==> config.mk <==
export PLATFORM = asap7
export DESIGN_NAME = noc_link_tx_flat
export DESIGN_NICKNAME = d
export VERILOG_FILES = /design/src/rtl/noc_link_tx_pkg.sv /design/src/rtl/noc_link_tx_if.sv /design/src/rtl/noc_link_tx_flit_counter.sv /design/src/rtl/noc_link_tx.sv /design/src/flat_wrapper.sv
export SDC_FILE = /design/constraint.sdc
export NUM_CORES = 1
export LEC_CHECK = 0
export CAP_MARGIN = 30
export CORE_MARGIN = 3
export CORE_UTILIZATION = 62
export CORNER = TC
export DETAILED_ROUTE_END_ITERATION = 8
export DONT_BUFFER_PORTS = 1
export GPL_TIMING_DRIVEN = 0
export PLACE_DENSITY_LB_ADDON = 0.25
export REMOVE_ABC_BUFFERS = 1
export SETUP_SLACK_MARGIN = 30.0
export SLEW_MARGIN = 30
export SYNTH_ARGS = -nofsm -noshare
export SYNTH_HDL_FRONTEND = slang
export SYNTH_HIERARCHICAL = 1
export SYNTH_MINIMUM_KEEP_SIZE = 0
export SYNTH_SLANG_ARGS = --single-unit
==> constraint.sdc <==
# times in ps, capacitances in fF
create_clock -name clk -period 358 [get_ports clk]
set_input_delay 53.7 -clock clk [delete_from_list [all_inputs] [get_ports clk]]
set_output_delay 53.7 -clock clk [all_outputs]
set_load 2 [all_outputs]
==> src/rtl/noc_link_tx_pkg.sv <==
// Shared types and defaults for the NoC link transmitter.
package noc_link_tx_pkg;

  typedef enum logic {
    ST_IDLE = 1'b0,
    ST_BODY = 1'b1
  } state_e;

  localparam int LEN_LSB     = 0;
  localparam int DEF_LEN_W   = 6;
  localparam int DEF_FLIT_W  = 32;
  localparam int DEF_CREDITS = 4;
  localparam int DEF_CRED_W  = 3;

endpackage

==> src/rtl/noc_link_tx_if.sv <==
// Flit link bundle: upstream handshake plus downstream
// flit strobe and credit return.
interface noc_link_tx_if
  import noc_link_tx_pkg::*;
#(
  parameter int FLIT_W = DEF_FLIT_W
);
  logic [FLIT_W-1:0] in_flit;
  logic              in_valid;
  logic              in_ready;
  logic [FLIT_W-1:0] out_flit;
  logic              out_valid;
  logic              out_head;
  logic              out_tail;
  logic              credit_ret;

  modport slave (
    input  in_flit, in_valid, credit_ret,
    output in_ready, out_flit, out_valid,
    output out_head, out_tail
  );

  modport master (
    output in_flit, in_valid, credit_ret,
    input  in_ready, out_flit, out_valid,
    input  out_head, out_tail
  );
endinterface

==> src/rtl/noc_link_tx_flit_counter.sv <==
// Loadable down-counter holding the remaining body flits
// of the packet in flight.
module tx_flit_counter #(
  parameter int W = 6
) (
  input  logic         clk,
  input  logic         rst,
  input  logic         i_load,
  input  logic [W-1:0] i_load_val,
  input  logic         i_dec,
  output logic [W-1:0] o_rem,
  output logic         o_rem_is_one,
  output logic         o_rem_is_zero
);

  logic [W-1:0] r_rem;

  // Decrement stops at zero so rem can never wrap.
  always_ff @(posedge clk or posedge rst) begin
    if (rst) begin
      r_rem <= '0;
    end else if (i_load) begin
      r_rem <= i_load_val;
    end else if (i_dec && (r_rem != '0)) begin
      r_rem <= r_rem - 1'b1;
    end
  end

  assign o_rem         = r_rem;
  assign o_rem_is_one  = (r_rem == W'(1));
  assign o_rem_is_zero = (r_rem == '0);

endmodule

==> src/rtl/noc_link_tx.sv <==
// Credit-based link transmitter: frames flits into packets
// by header length and never sends without a far-side slot.
module noc_link_tx
  import noc_link_tx_pkg::*;
#(
  parameter int FLIT_W  = DEF_FLIT_W,
  parameter int LEN_W   = DEF_LEN_W,
  parameter int CREDITS = DEF_CREDITS,
  parameter int CRED_W  = DEF_CRED_W
) (
  input  logic              clk,
  input  logic              rst,
  noc_link_tx_if.slave      lnk,
  output logic [CRED_W-1:0] credit_cnt,
  output logic              busy,
  output logic              err_overflow
);

  localparam logic [CRED_W-1:0] CRED_MAX =
    CRED_W'(CREDITS);

  state_e            r_state;
  state_e            w_state_nxt;
  logic [CRED_W-1:0] r_credit;
  logic              r_err;
  logic [FLIT_W-1:0] r_out_flit;
  logic              r_out_valid;
  logic              r_out_head;
  logic              r_out_tail;

  logic              w_xfer;
  logic [LEN_W-1:0]  w_len;
  logic              w_load;
  logic              w_dec;
  logic              w_head;
  logic              w_tail;
  logic [LEN_W-1:0]  w_rem;
  logic              w_rem_one;
  logic              w_rem_zero;

  assign lnk.in_ready = (r_credit != '0);
  assign w_xfer = lnk.in_valid && lnk.in_ready;
  assign w_len  = lnk.in_flit[LEN_LSB +: LEN_W];

  tx_flit_counter #(
    .W (LEN_W)
  ) u_cnt (
    .clk           (clk),
    .rst           (rst),
    .i_load        (w_load),
    .i_load_val    (w_len),
    .i_dec         (w_dec),
    .o_rem         (w_rem),
    .o_rem_is_one  (w_rem_one),
    .o_rem_is_zero (w_rem_zero)
  );

  always_ff @(posedge clk or posedge rst) begin
    if (rst) begin
      r_state <= ST_IDLE;
    end else begin
      r_state <= w_state_nxt;
    end
  end

  always_comb begin
    w_state_nxt = r_state;
    w_load      = 1'b0;
    w_dec       = 1'b0;
    w_head      = 1'b0;
    w_tail      = 1'b0;
    if (w_xfer) begin
      unique case (r_state)
        ST_IDLE: begin
          w_head = 1'b1;
          if (w_len == '0) begin
            w_tail = 1'b1;
          end else begin
            w_load      = 1'b1;
            w_state_nxt = ST_BODY;
          end
        end
        ST_BODY: begin
          w_dec = 1'b1;
          if (w_rem_one) begin
            w_tail      = 1'b1;
            w_state_nxt = ST_IDLE;
          end
        end
        default: ;
      endcase
    end
  end

  // A send and a return in the same cycle cancel out.
  always_ff @(posedge clk or posedge rst) begin
    if (rst) begin
      r_credit <= CRED_MAX;
      r_err    <= 1'b0;
    end else begin
      case ({w_xfer, lnk.credit_ret})
        2'b10: r_credit <= r_credit - 1'b1;
        2'b01: begin
          if (r_credit == CRED_MAX) begin
            r_err <= 1'b1;
          end else begin
            r_credit <= r_credit + 1'b1;
          end
        end
        default: ;
      endcase
    end
  end

  always_ff @(posedge clk or posedge rst) begin
    if (rst) begin
      r_out_flit  <= '0;
      r_out_valid <= 1'b0;
      r_out_head  <= 1'b0;
      r_out_tail  <= 1'b0;
    end else begin
      r_out_valid <= w_xfer;
      r_out_head  <= w_head;
      r_out_tail  <= w_tail;
      if (w_xfer) begin
        r_out_flit <= lnk.in_flit;
      end
    end
  end

  assign lnk.out_flit  = r_out_flit;
  assign lnk.out_valid = r_out_valid;
  assign lnk.out_head  = r_out_head;
  assign lnk.out_tail  = r_out_tail;
  assign credit_cnt    = r_credit;
  assign busy          = (r_state == ST_BODY);
  assign err_overflow  = r_err;

  logic w_unused;
  assign w_unused = ^{w_rem, w_rem_zero};

endmodule
==> src/flat_wrapper.sv <==
// flat-port wrapper written by rule: the top's interface ports become plain ports
module noc_link_tx_flat import noc_link_tx_pkg::*;
#(
  parameter int FLIT_W  = DEF_FLIT_W,
  parameter int LEN_W   = DEF_LEN_W,
  parameter int CREDITS = DEF_CREDITS,
  parameter int CRED_W  = DEF_CRED_W
)
  (clk, rst, credit_cnt, busy, err_overflow, lnk_in_flit, lnk_in_valid, lnk_credit_ret, lnk_in_ready, lnk_out_flit, lnk_out_valid, lnk_out_head, lnk_out_tail);
  noc_link_tx_if #(.FLIT_W(FLIT_W)) lnk_i ();
  input  logic clk;
  input  logic rst;
  output logic [CRED_W-1:0] credit_cnt;
  output logic busy;
  output logic err_overflow;
  input wire logic [$bits(lnk_i.in_flit)-1:0] lnk_in_flit;
  input wire logic [$bits(lnk_i.in_valid)-1:0] lnk_in_valid;
  input wire logic [$bits(lnk_i.credit_ret)-1:0] lnk_credit_ret;
  output wire logic [$bits(lnk_i.in_ready)-1:0] lnk_in_ready;
  output wire logic [$bits(lnk_i.out_flit)-1:0] lnk_out_flit;
  output wire logic [$bits(lnk_i.out_valid)-1:0] lnk_out_valid;
  output wire logic [$bits(lnk_i.out_head)-1:0] lnk_out_head;
  output wire logic [$bits(lnk_i.out_tail)-1:0] lnk_out_tail;
  assign lnk_i.in_flit = lnk_in_flit;
  assign lnk_i.in_valid = lnk_in_valid;
  assign lnk_i.credit_ret = lnk_credit_ret;
  assign lnk_in_ready = lnk_i.in_ready;
  assign lnk_out_flit = lnk_i.out_flit;
  assign lnk_out_valid = lnk_i.out_valid;
  assign lnk_out_head = lnk_i.out_head;
  assign lnk_out_tail = lnk_i.out_tail;
  noc_link_tx #(.FLIT_W(FLIT_W), .LEN_W(LEN_W), .CREDITS(CREDITS), .CRED_W(CRED_W)) u_core (.clk(clk), .rst(rst), .lnk(lnk_i), .credit_cnt(credit_cnt), .busy(busy), .err_overflow(err_overflow));
endmodule
======== Yosys cells after proc, flatten, opt, wreduce, memory -nomap -nowiden ========
Index checks and enable logic that the tools add are counted.
storage, ports and cells
  bits in registers ....................... 46
  bits of input ports ..................... 36
  output and inout bits ................... 41
  word-level logic and storage cells ...... 43
operators by class
  add/sub/neg operators ................... 3
  eq/ne operators ......................... 5
  multiplexer cells ....................... 17
  bitwise logic cells ..................... 1
  reduce and logical (&&, ||, !) cells .... 9
operators with widths
  kind                                                                 number
  6-bit two-way mux                                                    2
  1-bit two-way mux                                                    11
  6-bit by 1-bit == test with 1-bit output (second input constant)     1
  6-bit logical NOT                                                    1
  3-bit case mux with 2 select lines                                   1
  6-bit nonzero test                                                   1
  6-bit by 1-bit subtractor with 6-bit output (second input constant)  1
  1-bit case mux with 2 select lines                                   2
  2-bit AND reduction                                                  2
  2-bit nonzero test                                                   2
  3-bit by 1-bit adder with 3-bit output (second input constant)       1
  3-bit == test (second input constant)                                1
  3-bit two-way mux                                                    1
  3-bit nonzero test                                                   1
  3-bit by 1-bit subtractor with 3-bit output (second input constant)  1
  2-bit by 1-bit == test with 1-bit output (second input constant)     1
  2-bit == test (second input constant)                                1
  1-bit logical AND                                                    2
  2-bit != test (second input constant)                                1
  1-bit inverter                                                       1

======== Longest topological paths before layout ========
Gate-level depths: netlist of run 1.
  depth after elaboration ................. 6
  depth in mapped cells ................... 9
  mapped depth without buffers ............ 8

======== Modules after synthesis ========
The synthesis of run 1 kept the hierarchy.
by module, submodules not included
  module           times used  cells each  area an instance (um2)  sequential area each (um2)
  noc_link_tx      1           187         27.060                  15.163
  tx_flit_counter  1           44          5.774                   2.274

======== Worst setup path after synthesis of run 1 ========
OpenSTA, ideal clock, no wires.
  path type ............................... register -> register
  start point ............................. register u_core.r_credit[1], in the netlist u_core/credit_cnt[1]
  end point ............................... register u_core.u_cnt.r_rem[4], in the netlist u_core/u_cnt/o_rem[4]
  setup time .............................. 20.6 ps
  arrival ................................. 306.7 ps
  data required time ...................... 337.4 ps
  setup slack ............................. 30.7 ps
  stages on the path, launching flop included .. 9
  buffers on the path ..................... 1
  clock period less this slack ............ 327.3 ps
  cells stage by stage .................... DFFASRHQNx1 AND2x4 AO21x2 INVx2 BUFx3 AND2x2 AND4x2 AND5x1 AO221x2
on the way
  longest elaborated chain between the ends .. 5
  elaborated cells between the ends (all ways) .. 7
  those cells by class .................... mux: 3; reduce/logical: 4
ends and longest elaborated chain
  element                              line                            source
  from (decl)                          noc_link_tx.sv:24               logic [CRED_W-1:0] r_credit;
  from (signal assigned)               noc_link_tx.sv:102              2'b10: r_credit <= r_credit - 1'b1;
  from (signal assigned)               noc_link_tx.sv:107              r_credit <= r_credit + 1'b1;
  3-bit nonzero test                   noc_link_tx.sv:41               assign lnk.in_ready = (r_credit != '0);
  1-bit logical AND                    noc_link_tx.sv:42               assign w_xfer = lnk.in_valid && lnk.in_ready;
  via u_core.w_xfer                    noc_link_tx.sv:31               logic w_xfer;
  1-bit two-way mux                    noc_link_tx.sv:72               if (w_xfer) begin
  via u_core.w_dec                     noc_link_tx.sv:34               logic w_dec;
  1-bit logical AND                    noc_link_tx_flit_counter.sv:24  end else if (i_dec && (r_rem != '0)) begin
  2-bit nonzero test (no source line)  n/a
  to (signal assigned)                 noc_link_tx_flit_counter.sv:23  r_rem <= i_load_val;
  to (signal assigned)                 noc_link_tx_flit_counter.sv:25  r_rem <= r_rem - 1'b1;
  to (decl)                            noc_link_tx_flit_counter.sv:16  logic [W-1:0] r_rem;
The timed path passes the listed nets, and every way through them passes these cells.
A chain may end at the register's enable or synchronous reset.

======== Worst setup path after layout of run 1 ========
  start point ............................. register u_core.r_credit[0], in the netlist u_core/credit_cnt[0]
  end point ............................... register u_core.u_cnt.r_rem[4], in the netlist u_core/u_cnt/o_rem[4]
on the way
  longest elaborated chain between the ends .. 5
  elaborated cells between the ends (all ways) .. 7
  those cells by class .................... mux: 3; reduce/logical: 4
ends and longest elaborated chain
  element                              line
  3-bit nonzero test                   noc_link_tx.sv:41
  1-bit logical AND                    noc_link_tx.sv:42
  1-bit two-way mux                    noc_link_tx.sv:72
  via u_core.w_dec                     noc_link_tx.sv:34
  1-bit logical AND                    noc_link_tx_flit_counter.sv:24
  2-bit nonzero test (no source line)  n/a
The timed path passes the listed nets, and every way through them passes these cells.

==> results.md, run 1 <==
- Hold endpoint: u_core/err_overflow
- Peak Freq: 3.14 GHz
- DRT iter0 DRCs: 128
- Cell area after synthesis: 32.7 um2
- Max Clock Skew: 6.62 ps
- DR DRC count: 0
- Routed WL: 789 um
- Ys Warns: 34
- DP HPWL: 571 um
- CP Max Fanout: 16
- Pin count of the biggest net entering global routing: 24
- Area grow syn2layout: 16.0%
- CTS root buf: BUFx2
- Power per Cell Area: 15600 nW/um2
- Routed wire per std cell: 2.31 um
- Grt ovf: 0
- WP data arrival: 364 ps
- CTS tree: done
- First-pass GRT wire length: 1.16 mm
- Worst EP required: 404 ps
- Slew margin rel.: 54.1%
- Crit path largest cell delay: 71 ps
- Register Area: 17.4 um2
- Worst-path cell chain: AND2x4, AO21x2, INVx6, AND2x2, AND4x2, AND5x1, AO221x2
- Min Hold Slack: 5.51 ps
- Hold Crit Start: lnk_credit_ret
- # IOs: 77
- Worst setup path class: flip-flop to flip-flop
- Worst Slack Setup Final: 39.8 ps
- Cells after Synth: 228
- Post-place setup slack: -100 ps
- Clk sinks: 46
- Multi-input logic area: 12.4 um2
- Chip height: 13.3 um
- CP startpoint kind: flip-flop
- Post-route cell area: 38.0 um2
- Peak supply drop: 0.00350 V
- Gr usage total: 5.33%
- GP Congestion: 0.521
- Layout cell share with drive strength beyond 1: 36.2%
- R2r setup slk: 40 ps
- First-pass DRT Iterations: 4
- Reg2Reg Depth: 7
- Clock Path Buffers: 2
- CTS Buf Count: 5
- # setup viols final: 0
- Fill count: 293
- Synthesized area per cell: 0.143 um2
- MaxCap Viol Count: 0
- Starting Density: 64.4%
- Commonest non-fill, non-tap cell in the layout: INVx1
- Lkg Pwr: 23.6 nW
- # diodes: 0
- RSZ-0062 raised after global routing: no
- Nets: 326
- Cell Area, Placed: 35.8 um2
- ANT nets after route: 0
- CORE AREA: 50.8 um2
- Clk Latency, worst-skew pair: 58 ps
- Number of global-route vias before repair: 1941
- Worst hold stages: 2
- Status: finished clean
- Via/cell ratio: 6.50
- Type of the worst min-delay path: input port to flip-flop
- Vias post-DR: 2223
- I/O Buffers: 0
- # rows: 26
- Reg clk slew, reported paths: 44 ps
- Commonest cells after routing, fill and taps aside: INVx1, DFFASRHQNx1, TIEHIx1, OA21x2, OR2x2
- Reg-to-reg startpoint: u_core/credit_cnt[0]
- Kind of end point of the critical path: flip-flop
- Sum of negative setup slack: 0 ps
- Htree depth: 2
- Worst R2R End: u_core/u_cnt/o_rem[4]
- Crit path launch: u_core/credit_cnt[0]
- Final period demand of the worst path: 318 ps
- Final Hold Fails: 0
- Final-report max-slew violation count: 0
- Slew @ Worst Pin: 147 ps
- Full die area: 176 um2
- Die X: 13.3 um
- Final worst path period share: 88.9%
- Slowest cell on crit path: DFFASRHQNx1
==> stage by stage <==
step / power [mW] / cells / util (%)
final: 0.592 / 342 / 74.7
after global routing: 0.615 / 342 / 74.7
after CTS: 0.589 / 339 / 74.2
after detailed placement: 0.499 / 317 / 70.4
after global placement: 0.495 / 316 / 69.9
after floorplan: 0.467 / 264 / -
==> worst max-delay path, delay by kind of cell, from the launching register on <==
family / cells / cell delay, ps
AND/OR/NAND/NOR: 4 / 158
flip-flops: 1 / 71
AO/OA/AOI/OAI: 2 / 57
buffers and inverters: 1 / 17
==> worst max-delay path by stage <==
stage / end / slack (ps) / depth (start not counted)
finish: u_core/u_cnt/o_rem[4] / 40 / 7
global route: u_core/u_cnt/o_rem[4] / 33 / 7
CTS: u_core/u_cnt/o_rem[1] / 38 / 6
detailed placement: u_core/u_cnt/o_rem[1] / -100 / 7
global placement: u_core/u_cnt/o_rem[4] / -99 / 7
floorplan: u_core/u_cnt/o_rem[4] / -55 / 7
==> layout make-up <==
type	count	share of cell area, %
Clock buffer	6	1.50
Clock inverter	2	0.499
Inverter	53	6.38
Multi-Input combinational cell	121	32.6
Sequential cell	46	45.9
Tap cell	52	4.00
Tie cell	46	5.30
Timing Repair Buffer	15	3.57
Timing Repair inverter	1	0.231
==> repair_timing <==
item,4_1_cts,5_1_grt
setup buffers,3,2
endpoints found under the hold margin,32,1
gates cloned,3,0
hold buffers,8,1
endpoints found under the setup margin,35,1
gates resized for setup,4,1
==> sequential cells by signal, summed over array words and instances (netlist names) <==
name	flops
u_core/lnk.out_flit	32
u_core/u_cnt/o_rem	6
u_core/credit_cnt	3
u_core/busy	1
u_core/err_overflow	1
u_core/lnk.out_head	1
u_core/lnk.out_tail	1
u_core/lnk.out_valid	1
==> power breakdown <==
group	switching (mW)	internal, mW
sequential	0.0310	0.218
combinational	0.147	0.115
clock	0.0519	0.0293
total	0.230	0.362
==> per-layer routing <==
metal  vias up  wire length [um]  global-route usage, %
M3         197               334                   9.22
M2        1189               260                   10.8
M4          49               122                   3.43
M7           -                 0                      0
M5           0                72                   2.96
M1         788                 -                      -
M6           0                 0                      0
Note: power is estimated with default switching activity, not from simulation.
==> inputs of run 2 (changes only) <==
- CAP_MARGIN: 30 -> 5
- CORE_ASPECT_RATIO: not set -> 1.4
- CTS_CLUSTER_DIAMETER: not set -> 8
==> results.md, run 2 (same netlist as run 1, synthesis figures left out) <==
- Status: finished clean
- Final Hold Fails: 0
- Number of global-route vias before repair: 2068
- Htree depth: 2
- Final-report max-slew violation count: 0
- Kind of end point of the critical path: flip-flop
- CTS tree: done
- Crit path largest cell delay: 72 ps
- MaxCap Viol Count: 0
- Peak supply drop: 0.00302 V
- Cell family contributing the most delay on the critical path: simple AND/OR/NAND/NOR gates
- Internal Power: 373 uW
- CTS root buf: BUFx2
- Register Area: 17.4 um2
- Chip height: 14.6 um
- Worst EP required: 398 ps
- Slowest cell on crit path: DFFASRHQNx1
- Multi-input logic area: 12.4 um2
- Worst-path cell chain: AND2x4, AO21x2, INVx6, AND2x4, AND4x2, AND5x1, AO221x2
- Post-place setup slack: -100 ps
- # diodes: 0
- Switching power: 225 uW
- Max Clock Skew: 6.01 ps
- ANT nets after route: 0
- Lkg Pwr: 23.9 nW
- Clk sinks: 46
- WP buf/inv: 1
- Slew @ Worst Pin: 137 ps
- M4 Wirelength: 119 um
- Clk Latency, worst-skew pair: 56 ps
- Switching fraction of total power: 37.6%
- Type of the worst min-delay path: input port to flip-flop
- Fill count: 269
- Nets: 327
- Slew margin rel.: 57.3%
- Final period demand of the worst path: 318 ps
- WP data arrival: 358 ps
- Peak Freq: 3.14 GHz
- # IOs: 77
- Routed wire per std cell: 2.25 um
- Grt ovf: 0
- Die X: 12.1 um
- Sum of negative setup slack: 0 ps
- CP dominant cell by count: AND2x4
- Via/cell ratio: 6.18
- Reg clk slew, reported paths: 41 ps
- Worst setup path class: flip-flop to flip-flop
- Full die area: 177 um2
- Cell Area, Placed: 36.1 um2
- CORE AREA: 49.4 um2
- CP startpoint kind: flip-flop
- DR DRC count: 0
- Pin count of the biggest net entering global routing: 21
- Max reg flops: 32
- Worst Slack Setup Final: 39.7 ps
- WL M2: 228 um
- Clk pwr share: 14.4%
- Starting Density: 66.2%
- CTS Buf Count: 5
- Gr usage total: 5.22%
- Commonest cells after routing, fill and taps aside: INVx1, DFFASRHQNx1, TIEHIx1, OA21x2, OR2x2
- Vias post-DR: 2170
- Power per Cell Area: 15600 nW/um2
- GP Congestion: 0.532
- Final worst path period share: 88.9%
- Area grow syn2layout: 17.6%
- # setup viols final: 0
- First-pass DRT Iterations: 4
- Post-route cell area: 38.4 um2
- DP HPWL: 592 um
- CP Max Fanout: 16
- Layout cell share with drive strength beyond 1: 36.4%
- Routed wl M3: 361 um
- Reg power frac: 41.6%
- # rows: 30
- I/O Buffers: 0
- Commonest non-fill, non-tap cell in the layout: INVx1
- Clock Path Buffers: 2
- First-pass GRT wire length: 1.15 mm
- DRT iter0 DRCs: 86
- Routed WL: 788 um
- RSZ-0062 raised after global routing: no
- Combinational power share: 44.0%
==> run 2: changes by cell type in the layout (fill, tap and decap cells not counted), sizes merged <==
cell and change:
INV -1, BUF +2
==> run 2: path summary, 6_finish.rpt <==
path | cells past startpoint | slack, ps | start | end
setup / recovery | 7 | 40 | u_core/credit_cnt[0] | u_core/u_cnt/o_rem[4]
hold / removal | 1 | 2 | lnk_in_flit[0] | u_core/u_cnt/o_rem[0]
setup reg to reg | 7 | 40 | u_core/credit_cnt[0] | u_core/u_cnt/o_rem[4]
hold reg to reg | 2 | 68 | u_core/lnk.out_flit[3] | u_core/lnk.out_flit[3]
max in group asynchronous | 4 | 269 | rst | u_core/credit_cnt[2]
min in group asynchronous | 3 | 18 | rst | u_core/u_cnt/o_rem[1]
==> run 2: layout make-up <==
type | count | share of cell area (%)
tap | 60 | 4.55
clock buffer | 7 | 2.01
timing repair inverter | 1 | 0.228
sequential | 46 | 45.4
multi-input combinational | 121 | 32.3
inverter | 53 | 6.30
clock inverter | 1 | 0.190
tie | 46 | 5.23
timing repair buffer | 16 | 3.83
==> run 2: what timing repair did <==
| item | 4_1_cts | 5_1_grt |
|---|---|---|
| gates cloned | 3 | 0 |
| endpoints found under the hold margin | 21 | 4 |
| endpoints found under the setup margin | 35 | 3 |
| setup buffers | 3 | 2 |
| hold buffers | 7 | 2 |
| gates resized for setup | 4 | 2 |
==> run 2: metrics by stage <==
step                      power, mW  hold WS, ps  utilization (%)  std cells
after global routing          0.621        0.442             77.8        351
after global placement        0.495         47.2             72.3        324
after CTS                     0.595        0.572             77.0        347
after floorplan               0.467         45.2                -        264
final                         0.598         2.32             77.8        351
after detailed placement      0.500         47.4             73.1        326
==> run 2: routing by layer <==
| metal | up-vias | GRT usage [%] | share of wire, % |
|---|---|---|---|
| M7 | - | 0 | 0 |
| M4 | 46 | 3.36 | 15 |
| M2 | 1155 | 9.10 | 29 |
| M3 | 179 | 9.96 | 46 |
| M6 | 0 | 0 | 0 |
| M1 | 790 | - | - |
| M5 | 0 | 3.38 | 10 |
==> run 2: power groups by stage <==
| stage | Sequential [mW] | Combinational (mW) | Clock [mW] |
|---|---|---|---|
| global placement | 0.255 | 0.240 | 0 |
| finish | 0.249 | 0.263 | 0.0863 |
| global route | 0.252 | 0.279 | 0.0905 |
| CTS | 0.251 | 0.257 | 0.0868 |
| floorplan | 0.252 | 0.215 | 0 |
| detailed placement | 0.256 | 0.243 | 0 |
==> run 2: worst register-to-register path, stage delays in order, from the launching register on <==
cell and delay, ps:
DFFASRHQNx1 72, AND2x4 34, AO21x2 36, INVx6 19, AND2x4 28, AND4x2 47
AND5x1 45, AO221x2 23
==> inputs of run 3 (changes only) <==
- ABC_AREA: not set -> 1
- CORE_UTILIZATION: 62 -> 63
==> results.md, run 3 <==
- Status: finished clean
- Switching fraction of total power: 39.2%
- Nets: 371
- DRT iter0 DRCs: 82
- Max Clock Skew: 5.72 ps
- Layout cell share with drive strength beyond 1: 42.4%
- Chip height: 14.9 um
- # rows: 32
- Starting Density: 65.1%
- First-pass DRT Iterations: 3
- Peak Freq: 3.20 GHz
- Final Util: 77.6%
- Type of the worst min-delay path: input port to flip-flop
- Die X: 12.3 um
- Htree depth: 2
- I/O Buffers: 0
- Vias post-DR: 2300
- Final-report max-slew violation count: 0
- Ys Warns: 34
- CORE AREA: 54.6 um2
- CTS Buf Count: 5
- Peak supply drop: 0.00273 V
- Worst EP required: 394 ps
- Clk Latency, worst-skew pair: 56 ps
- Number of global-route vias before repair: 2267
- RSZ-0062 raised after global routing: no
- Min Hold Slack: 8.44 ps
- ANT nets after route: 0
- Pin count of the biggest net entering global routing: 36
- Combinational power share: 46.6%
- Cell area after synthesis: 35.6 um2
- Internal Power: 308 uW
- Cells after Synth: 247
- WP data arrival: 349 ps
- Gr usage total: 5.29%
- # IOs: 77
- Power per Cell Area: 12000 nW/um2
- Synthesized area per cell: 0.144 um2
- CP startpoint kind: flip-flop
- Busiest metal layer after global routing: M3
- CTS tree: done
- GP Congestion: 0.518
- Worst setup path class: flip-flop to flip-flop
- Clk pwr share: 13.7%
- CP Max Fanout: 9
- # setup viols final: 0
- Switching power: 199 uW
- Routed WL: 811 um
- Via/cell ratio: 5.76
- Global-route M4 utilization: 3.46%
- DP HPWL: 622 um
- Grt ovf: 0
- # diodes: 0
- Reg power frac: 39.7%
- Clock Path Buffers: 2
- First-pass GRT wire length: 1.21 mm
- Reg clk slew, reported paths: 42 ps
- Full die area: 184 um2
- Commonest cells after routing, fill and taps aside: INVx1, DFFASRHQNx1, TIEHIx1, BUFx2, AND2x2
- DR DRC count: 0
- Area grow syn2layout: 19.2%
- MaxCap Viol Count: 0
- Slew @ Worst Pin: 95.7 ps
- Final worst path period share: 87.2%
- Kind of end point of the critical path: flip-flop
- Clk sinks: 46
- Lkg Pwr: 29.8 nW
- GR Util M2: 8.27%
- Final Hold Fails: 0
- Final period demand of the worst path: 312 ps
- Routed wire per std cell: 2.03 um
- Max reg flops: 32
- M3 Usage GRT: 11.0%
- Slew margin rel.: 70.1%
- CTS root buf: BUFx2
-- run 3: critical path: stages, from the launching register on --
cell and delay [ps]:
DFFASRHQNx1 81, INVx5 16, OAI21x1 23, BUFx6f 28
BUFx6f 23, NOR2x2 11, AND2x4 29, INVx2 24
NOR2x1 14, AO21x1 25, OAI21x1 12
-- run 3: power by group through the flow --
stage	registers [mW]	logic, mW	clock network (mW)
6_report	0.201	0.237	0.0693
5_1_grt	0.204	0.251	0.0735
4_1_cts	0.201	0.239	0.0702
3_5_place_dp	0.213	0.218	0
3_3_place_gp	0.212	0.208	0
2_1_floorplan	0.211	0.186	0
-- run 3: timing repair --
item | 4_1_cts | 5_1_grt
hold buffers | 33 | 1
gates resized for setup | 0 | 1
setup buffers | 3 | 2
pin swaps | 0 | 0
hold endpoints to repair | 57 | 6
setup endpoints to repair | 6 | 5
cloned | 0 | 1
-- run 3: per-stage QoR --
stage	cells	cell area [um2]	setup TNS, ps	power, mW	worst slack (ps)
global route	399	42.4	0	0.528	39.1
detailed placement	351	38.7	0	0.431	14.1
floorplan	282	36.0	-225	0.397	-38.4
global placement	346	37.9	-1439	0.420	-87.2
finish	399	42.4	0	0.507	45.8
CTS	395	42.0	0	0.510	32.6
-- run 3: cell type report --
type / instances / area (um2)
Fill cell: 268 / 12.2
Clock inverter: 3 / 0.248
Tie cell: 46 / 2.01
Clock buffer: 5 / 0.365
Timing Repair Buffer: 44 / 3.76
Tap cell: 64 / 1.87
Multi-Input combinational cell: 134 / 13.9
Sequential cell: 46 / 17.4
Inverter: 57 / 2.76
-- run 3: worst paths after layout --
path                                      start                 endpoint  slack [ps]  cells past startpoint
max in group asynchronous                   rst  u_core/lnk.out_flit[21]         260                      4
hold reg to reg             u_core/err_overflow      u_core/err_overflow          76                      2
hold / removal                   lnk_in_flit[2]    u_core/u_cnt/o_rem[2]           8                      3
setup / recovery           u_core/credit_cnt[2]    u_core/u_cnt/o_rem[2]          46                     10
setup reg to reg           u_core/credit_cnt[2]    u_core/u_cnt/o_rem[2]          46                     10
min in group asynchronous                   rst    u_core/u_cnt/o_rem[1]          18                      3
-- run 3: layer usage --
metal | wire [um] | share of wire (%)
M7 | 0 | 0
M6 | 0 | 0
M5 | 83 | 10
M4 | 115 | 14
M3 | 403 | 50
M2 | 210 | 26
